===== src/rtl/sysid_check_ctrl.sv =====
// ============================================================================
// sysid_check_ctrl : Avalon-MM read master that verifies sysid ID/timestamp
// Revision: 1.0
// ============================================================================
`timescale 1ns/1ps
`default_nettype none

module sysid_check_ctrl #(
  parameter logic [31:0] EXPECTED_ID    = 32'h00000000,
  parameter logic [31:0] EXPECTED_TS    = 32'h5121D75E,
  parameter int          READ_LATENCY   = 0,
  parameter int          TIMEOUT_CYCLES = 255,
  parameter int          MAX_RETRIES    = 2,
  parameter bit          AUTO_START     = 1'b1
) (
  input  logic        clock,
  input  logic        reset_n,
  input  logic        start,
  output logic        m_address,
  output logic        m_read,
  input  logic [31:0] m_readdata,
  input  logic        m_waitrequest,
  output logic        busy,
  output logic        done,
  output logic        pass,
  output logic        timeout_err,
  output logic [2:0]  retry_count,
  output logic [31:0] captured_id,
  output logic [31:0] captured_ts
);

  localparam logic [2:0] IDLE   = 3'd0;
  localparam logic [2:0] RD_ID  = 3'd1;
  localparam logic [2:0] LAT_ID = 3'd2;
  localparam logic [2:0] RD_TS  = 3'd3;
  localparam logic [2:0] LAT_TS = 3'd4;
  localparam logic [2:0] CHECK  = 3'd5;
  localparam logic [2:0] FINISH = 3'd6;

  localparam logic [7:0] TO_LAST   = 8'(TIMEOUT_CYCLES - 1);
  localparam logic [1:0] LAT_LAST  = 2'(READ_LATENCY - 1);
  localparam logic [2:0] RETRY_MAX = 3'(MAX_RETRIES);
  localparam bit         USE_LAT   = (READ_LATENCY != 0);

  logic [2:0] state;
  logic [2:0] state_nxt;
  logic [7:0] tcnt;
  logic [1:0] lcnt;
  logic       auto_pend;

  logic accept;
  logic in_read;
  logic in_lat;
  logic cap_id;
  logic cap_ts;
  logic tmo;
  logic match;
  logic retry_ok;
  logic launch;

  assign m_read    = (state == RD_ID) || (state == RD_TS);
  assign m_address = (state == RD_TS) || (state == LAT_TS);
  assign busy      = (state != IDLE) && (state != FINISH);
  assign done      = (state == FINISH);

  assign accept   = m_read && !m_waitrequest;
  assign in_lat   = (state == LAT_ID) || (state == LAT_TS);
  assign in_read  = m_read || in_lat;
  assign cap_id   = ((state == RD_ID) && accept && !USE_LAT) ||
                    ((state == LAT_ID) && (lcnt == LAT_LAST));
  assign cap_ts   = ((state == RD_TS) && accept && !USE_LAT) ||
                    ((state == LAT_TS) && (lcnt == LAT_LAST));
  // A capture landing on the final allowed cycle beats the timeout.
  assign tmo      = in_read && !cap_id && !cap_ts && (tcnt == TO_LAST);
  assign match    = (captured_id == EXPECTED_ID) && (captured_ts == EXPECTED_TS);
  assign retry_ok = (retry_count < RETRY_MAX);
  assign launch   = (state == IDLE) && (start || auto_pend);

  always_comb begin
    state_nxt = state;
    case (state)
      IDLE: begin
        if (launch) state_nxt = RD_ID;
      end
      RD_ID: begin
        if (tmo)         state_nxt = FINISH;
        else if (accept) state_nxt = USE_LAT ? LAT_ID : RD_TS;
      end
      LAT_ID: begin
        if (tmo)         state_nxt = FINISH;
        else if (cap_id) state_nxt = RD_TS;
      end
      RD_TS: begin
        if (tmo)         state_nxt = FINISH;
        else if (accept) state_nxt = USE_LAT ? LAT_TS : CHECK;
      end
      LAT_TS: begin
        if (tmo)         state_nxt = FINISH;
        else if (cap_ts) state_nxt = CHECK;
      end
      CHECK: begin
        if (match)         state_nxt = FINISH;
        else if (retry_ok) state_nxt = RD_ID;
        else               state_nxt = FINISH;
      end
      FINISH:  state_nxt = IDLE;
      default: state_nxt = IDLE;
    endcase
  end

  always_ff @(posedge clock or negedge reset_n) begin
    if (!reset_n) begin
      state     <= IDLE;
      auto_pend <= AUTO_START;
    end else begin
      state     <= state_nxt;
      auto_pend <= 1'b0;
    end
  end

  // Per-read timeout counter restarts whenever a new read is launched.
  always_ff @(posedge clock or negedge reset_n) begin
    if (!reset_n) begin
      tcnt <= 8'd0;
    end else if (((state_nxt == RD_ID) || (state_nxt == RD_TS)) && (state_nxt != state)) begin
      tcnt <= 8'd0;
    end else if (in_read && (tcnt != 8'hFF)) begin
      tcnt <= tcnt + 8'd1;
    end
  end

  always_ff @(posedge clock or negedge reset_n) begin
    if (!reset_n) begin
      lcnt <= 2'd0;
    end else if (!in_lat) begin
      lcnt <= 2'd0;
    end else if (lcnt != 2'b11) begin
      lcnt <= lcnt + 2'd1;
    end
  end

  always_ff @(posedge clock or negedge reset_n) begin
    if (!reset_n) begin
      pass        <= 1'b0;
      timeout_err <= 1'b0;
      retry_count <= 3'd0;
      captured_id <= 32'd0;
      captured_ts <= 32'd0;
    end else begin
      if (launch) begin
        pass        <= 1'b0;
        timeout_err <= 1'b0;
        retry_count <= 3'd0;
      end
      if (cap_id) captured_id <= m_readdata;
      if (cap_ts) captured_ts <= m_readdata;
      if (tmo) begin
        timeout_err <= 1'b1;
        pass        <= 1'b0;
      end
      if (state == CHECK) begin
        if (match)         pass        <= 1'b1;
        else if (retry_ok) retry_count <= retry_count + 3'd1;
        else               pass        <= 1'b0;
      end
    end
  end

endmodule

`default_nettype wire


===== config.mk =====
export PLATFORM = ihp-sg13g2
export DESIGN_NAME = sysid_check_ctrl
export DESIGN_NICKNAME = d
export VERILOG_FILES = /design/src/rtl/sysid_check_ctrl.sv
export SDC_FILE = /design/constraint.sdc
export NUM_CORES = 1
export LEC_CHECK = 0
export BUFFER_PORTS_ARGS = -buffer_cell sg13g2_buf_4
export CORE_MARGIN = 20
export CORE_UTILIZATION = 34
export CTS_BUF_LIST = sg13g2_buf_8
export DETAILED_ROUTE_END_ITERATION = 8
export GPL_TIMING_DRIVEN = 1
export HOLD_SLACK_MARGIN = 0.05
export PLACE_DENSITY = 0.61
export SYNTH_ARGS = -nofsm -noshare
export SYNTH_HDL_FRONTEND = slang
export SYNTH_SLANG_ARGS = --single-unit

===== constraint.sdc =====
create_clock -name clock -period 2.7 [get_ports clock]
set_input_delay 0.54 -clock clock [delete_from_list [all_inputs] [get_ports clock]]
set_output_delay 0.54 -clock clock [all_outputs]
set_load 0.005 [all_outputs]

==> results of run 1 <==
-- worst reg2reg max path: cells and delay by family (launching register included) --
family	cells	stage delay [ps]
and+or+nand+nor	3	600
AOI/OAI and AO/OA	1	450
DFF	1	210
buffers and inverters	1	190
xor gates and xnor gates	1	170
-- area by class of cell --
class	count	area share, %
inverters	12	0.796
tie cells	1	0.0838
clock buffers	17	4.63
multi-input cells	177	26.5
repair buffers	133	20.2
clock inverters	13	0.817
flip-flops and latches	83	46.9
-- cell families (layout without fill, tap and decap cells) --
kind of cell	Yosys count	count (layout)	synth area share, %
AO/OA/AOI/OAI	17	17	2.66
XOR/XNOR	8	8	1.76
buffers and inverters	26	175	3.57
flip-flops	83	83	61.6
multiplexers	62	62	17.1
other	1	1	0.110
AND/OR/NAND/NOR	90	90	13.3
-- sequential cells by signal, indices dropped and copies added, names as in the netlist --
signal       cells
timeout_err      1
pass             1
state            3
auto_pend        1
captured_id     32
lcnt             2
retry_count      3
tcnt             8
captured_ts     32
-- metal layers --
metal | track usage, % | wire length (um) | up-vias
Metal4 | 0 | 206 | 3
Metal2 | 16.8 | 8300 | 1152
Metal5 | 0 | 8 | -
Metal1 | - | - | 1365
Metal3 | 9.30 | 6070 | 41
-- synth_stat cells (2+ instances only) --
master	n	area (um2)
a21oi_1	3	27.2
a22oi_1	4	43.4
and2_1	6	54.4
and4_1	3	43.5
buf_2	10	90.7
buf_4	2	29.0
buf_8	2	47.2
dfrbpq_1	83	4070
inv_1	10	54.4
inv_2	2	14.5
mux2_1	61	1110
nand2_1	12	87.1
nand2b_1	7	63.5
nand3_1	7	63.5
nand4_1	11	120
nor2_1	17	123
nor2_2	2	21.8
nor2b_1	3	27.2
nor3_2	2	32.7
nor4_1	9	98.0
nor4_2	2	43.5
o21ai_1	7	63.5
or2_1	4	36.3
or4_1	2	29.0
xnor2_1	4	58.1
xor2_1	4	58.1
-- final timing paths --
kind	to	depth (start not counted)
max in group asynchronous	retry_count[1]	4
worst max-delay path	tcnt[6]	6
min in group asynchronous	captured_id[23]	1
worst min-delay path	retry_count[2]	1
worst min register to register	retry_count[2]	1
worst max register to register	tcnt[6]	6
-- power groups by stage --
stage / Combinational, W / Clock, W / Sequential (W)
6_report: 0.00152 / 0.000806 / 0.00274
2_1_floorplan: 0.000767 / 0 / 0.00264
3_3_place_gp: 0.00153 / 0 / 0.00275
4_1_cts: 0.00155 / 0.000822 / 0.00275
5_1_grt: 0.00165 / 0.000863 / 0.00279
3_5_place_dp: 0.00155 / 0 / 0.00276
-- through the flow --
stage	hold slack [ps]	utilization, %
floorplan	271	-
CTS	295	45.7
global route	307	45.7
detailed placement	286	43.2
global placement	278	43.2
finish	287	45.7
==> results.md, run 1 <==
- Synth Register Bits: 83
- Combinational share of power: 30.0%
- Post-synthesis cell type count: 34
- Sequential share of power: 54.1%
- Final Cell Area: 8660 um2
- Number of nets in the layout: 461
- Sequential share of the synthesized area: 61.6%
- Initial Util: 34.9%
- Status: complete, but fails checks
- CP top delay family: simple AND/OR/NAND/NOR gates
- Gpl congestion: 0.537
- Initial antenna violation count: 0
- RSZ-0062 raised after global routing: no
- Ys Warns: 1
- CTS tree: done
- Number of global-route vias before repair: 2778
- Final WL: 14600 um
- Psw: 0.00120 W
- Hold Violations, Final: 0
- Max cap viols: 0
- # Post-CTS Setup Buffers: 0
- Cells after Synth: 287
- First-pass GRT wire length: 21600 um
- Via count: 2561
- Synthesized area per cell: 23.0 um2
- Sw Ratio: 23.7%
- N_diodes: 0
- WP buf/inv: 1
- HP Start: retry_count[2]
- DR iter-0 viols: 121
- Slowest stage delay, CP: 450 ps
- Tightest Pin Transition: 413 ps
- Final Max Tran Viols: 0
- TNS Setup: 0 ps
- Post-route setup slack: 944 ps
- Crit-path max FO: 8
- Drt drc: 0
- Top FF cell, synth: dfrbpq_1
- Pre-CTS WS: 792 ps
- IO buf count: 108
- H-tree depth: 4
- CP Launch Type: register
- Bufs on Longest Clock Path: 2
- Slew Limit Headroom: 83.5%
- GRT Overall Usage: 6.32%
- Syn_nets: 323
- Fillcell total: 1108
- Most common cell after layout, fill and taps aside: buf_4
- Placed cell areas: 8190 um2
- R2R Path Start: state[0]
- Placeable core region: 18900 um2
- Vias per cell: 5.87
- Failing checks: fanout limit
- Final Critical Period: 1760 ps
- Post-synthesis cell area: 6600 um2
- Power, Total: 0.00506 W
- DR pass1 iterations: 4
- Static leakage: 707 nW
- Post-Layout Cell Count: 436
- Gr ovfl total: 0
- Pint: 0.00386 W
- Origin of the worst setup path: state[0]
- Clk slew on worst S/H paths: 30 ps
- Number of cell rows: 36
- Boundary pin count: 109
- Post-cts gate resize count: 0
- Reg-to-reg slack, setup: 940 ps
- Final setup violation count: 0
- Clock skew: 8.26 ps
- Largest net degree at the start of global routing: 17
- Post-DP HPWL: 12000 um
- Max VDD drop: 0.00475 V
- Cts hold-fix bufs: 0
- Wirelength per Cell: 33.5 um
- Critical path's slowest cell: a22oi_1
- Arrival time at the worst endpoint: 1850 ps
- Die boundary height: 179 um
- Multi-input gate area: 2300 um2
- Crit. End Element: register
- Die area: 32200 um2
- Final worst path period share: 65.0%
- Pwr dens: 584 nW/um2
- CP Class: reg -> reg
- FF/Latch Area: 4070 um2
- Worst endpoint required time: 2790 ps
- Routed Antenna Nets: 0
- Root buf cell: buf_8
- Die Span X: 179 um
- Commonest non-fill, non-tap cells in the layout: 108 x buf_4, 83 x dfrbpq_1, 61 x mux2_1
- Highest clock rate: 569 MHz
- Clock power frac: 15.9%
- Crit path cell chain: buf_1 > nor2_2 > xnor2_1 > nand4_1 > a22oi_1 > nor3_2
- Clock sink count: 83
- Well-Tap Cells: 0
- CTS buffer count: 17
- Cell count after placement: 406
- Area growth syn-to-layout: 31.2%
- Clock insertion delay at the later pin of the skew report: 230 ps
- Hold Crit Class: reg -> reg
- Max-fanout violation count: 1
- Layout cell share with drive strength beyond 1: 31.7%
Note: power is estimated with default switching activity, not from simulation.
==> run 2: changes to the inputs <==
Clock period 2.7 ns to 1.7 ns, I/O delays scaled along.
==> results.md, run 2 (synthesis gave the netlist of run 1 again) <==
- Hold Violations, Final: 0 (unchanged)
- Worst Setup EP: tcnt[6]
- Largest registers: captured_id (32), captured_ts (32), tcnt (8)
- Slew Limit Headroom: 86.2% (+2.7 points)
- Routed length on Metal2: 8030 um (-3.3%)
- Placeable core region: 18900 um2 (unchanged)
- Fillcell total: 1102 (-0.54%)
- Die Span X: 179 um (unchanged)
- Post-DP HPWL: 12000 um (+0.16%)
- Failing checks: fanout limit
- Worst endpoint required time: 1790 ps (-1000 ps)
- Final worst path period share: 92.6% (+28 points)
- Origin of the worst setup path: captured_ts[1]
- Largest net degree at the start of global routing: 17 (unchanged)
- Initial antenna violation count: 0 (unchanged)
- Commonest non-fill, non-tap cells in the layout: 108 x buf_4, 83 x dfrbpq_1, 61 x mux2_1
- H-tree depth: 4 (unchanged)
- Max VDD drop: 0.00601 V (+26%)
- Routed Antenna Nets: 0 (unchanged)
- Die boundary height: 179 um (unchanged)
- Status: complete, but fails checks
- Post-cts gate resize count: 0 (unchanged)
- Number of global-route vias before repair: 2902 (+4.5%)
- CTS tree: done
- Arrival time at the worst endpoint: 1670 ps (-180 ps)
- CP Class: reg -> reg
- Crit. End Element: register
- Clock sink count: 83 (unchanged)
- First-pass GRT wire length: 21900 um (+1.4%)
- Detail Route Metal3 WL: 6640 um (+9.3%)
- RSZ-0062 raised after global routing: no
- Clock insertion delay at the later pin of the skew report: 230 ps (about the same)
- CP top delay family: simple AND/OR/NAND/NOR gates
- CTS buffer count: 17 (unchanged)
- Bufs on Longest Clock Path: 2 (unchanged)
- Crit-path max FO: 8 (unchanged)
- Number of cell rows: 36 (unchanged)
- Slowest stage delay, CP: 250 ps (-200 ps)
- Most common cell after layout, fill and taps aside: buf_4
- Gr ovfl total: 0 (unchanged)
- Max cap viols: 0 (unchanged)
- Utilization after layout: 46.0% (+0.30 points)
- Critical Path Stages: 6 (unchanged)
- DR pass1 iterations: 4 (unchanged)
- Final WL: 14800 um (+1.2%)
- DR iter-0 viols: 95 (-21%)
- GRT Overall Usage: 6.39% (+0.075 points)
- Final setup violation count: 0 (unchanged)
- Hold Crit Class: in -> reg
- WP buf/inv: 0 (-1)
- Tightest Pin Transition: 346 ps (-67.4 ps)
- Cell count after placement: 413 (+1.7%)
- Crit path cell chain: nand4_1 > nor4_1 > and4_1 > a21o_2 > a22oi_1 > nor3_2
- IO buf count: 108 (unchanged)
- Gpl congestion: 0.536 (-0.32%)
- Critical path's slowest cell: nor4_1
- Reg-to-reg slack, setup: 130 ps (-820 ps)
- Pwr dens: 926 nW/um2 (+59%)
- Highest clock rate: 635 MHz (+12%)
- Clock skew: 6.43 ps (-1.83 ps)
- Layout cell share with drive strength beyond 1: 31.8% (+0.18 points)
- CP Launch Type: register
- Initial Util: 34.9% (unchanged)
- R2R Path Start: captured_ts[1]
- # Post-CTS Setup Buffers: 0 (unchanged)
- TNS Setup: 0 ps (unchanged)
- Final Max Tran Viols: 0 (unchanged)
- Max-fanout violation count: 1 (unchanged)
- Well-Tap Cells: 0 (unchanged)
- Register-to-Register Path Depth: 6 (unchanged)
- Final Critical Period: 1570 ps (-181 ps)
- Metal4 wire len: 89 um (-57%)
- Drt drc: 0 (unchanged)
- Area growth syn-to-layout: 32.0%
- Boundary pin count: 109 (unchanged)
- Cts hold-fix bufs: 0 (unchanged)
- N_diodes: 0 (unchanged)
- Root buf cell: buf_8
- Die area: 32200 um2 (unchanged)
- Post-Layout Cell Count: 443 (+1.6%)
- Via count: 2617 (+2.2%)
- Vias per cell: 5.91 (+0.57%)
- Clk slew on worst S/H paths: 30 ps (about the same)
- Static leakage: 702 nW (-0.70%)
- RR Endpoint: tcnt[6]
- Number of nets in the layout: 468 (+1.5%)
- Wirelength per Cell: 33.3 um (-0.43%)
[run 2: cell count changes in the layout (fill, tap and decap cells not counted)]
cell	previous run	this run
buf_2	2	5
buf_1	23	27
[run 2: how the worst min path moves through the flow]
stage,startpoint,endpoint,slack [ps],cells past startpoint
6_report,m_readdata[16],captured_id[16],280,3
5_1_grt,m_readdata[16],captured_id[16],270,3
2_1_floorplan,retry_count[2],retry_count[2],270,1
4_1_cts,m_readdata[16],captured_id[16],270,3
3_5_place_dp,retry_count[2],retry_count[2],290,1
3_3_place_gp,retry_count[2],retry_count[2],280,1
[run 2: final cells by class]
type	instances	area, um2	share of cell area [%]
timing repair buffer	140	1810	20.7
clock buffer	17	401	4.60
sequential	83	4070	46.6
multi-input combinational	177	2300	26.3
clock inverter	13	70.8	0.812
tie	1	7.26	0.0832
inverter	12	68.9	0.791
[run 2: routing by layer]
metal | share of wire, % | up-vias | GRT usage [%]
Metal2 | 54 | 1213 | 15.9
Metal3 | 45 | 24 | 10.2
Metal5 | 0 | - | 0
Metal1 | - | 1380 | -
Metal4 | 0.60 | 0 | 0
[run 2: worst register-to-register path: cells and delay by family, from the launching register on]
| family | cells | stage delay, ps |
|---|---|---|
| AO/OA/AOI/OAI | 2 | 390 |
| flip-flops | 1 | 200 |
| AND/OR/NAND/NOR | 4 | 860 |
[run 2: metrics by stage]
stage,cell area [um2],hold WS (ps),total power (W),setup WS [ps]
floorplan,6600,271,0.00542,541
global placement,8250,283,0.00683,170
global route,8720,271,0.00846,20.5
finish,8720,279,0.00807,125
CTS,8720,271,0.00817,147
detailed placement,8250,287,0.00686,168
[run 2: power by group]
group | switching [W] | total, W | internal, W
logic | 0.000886 | 0.00244 | 0.00155
clock network | 0.000539 | 0.00129 | 0.000751
registers | 0.000505 | 0.00435 | 0.00384
total | 0.00193 | 0.00807 | 0.00614
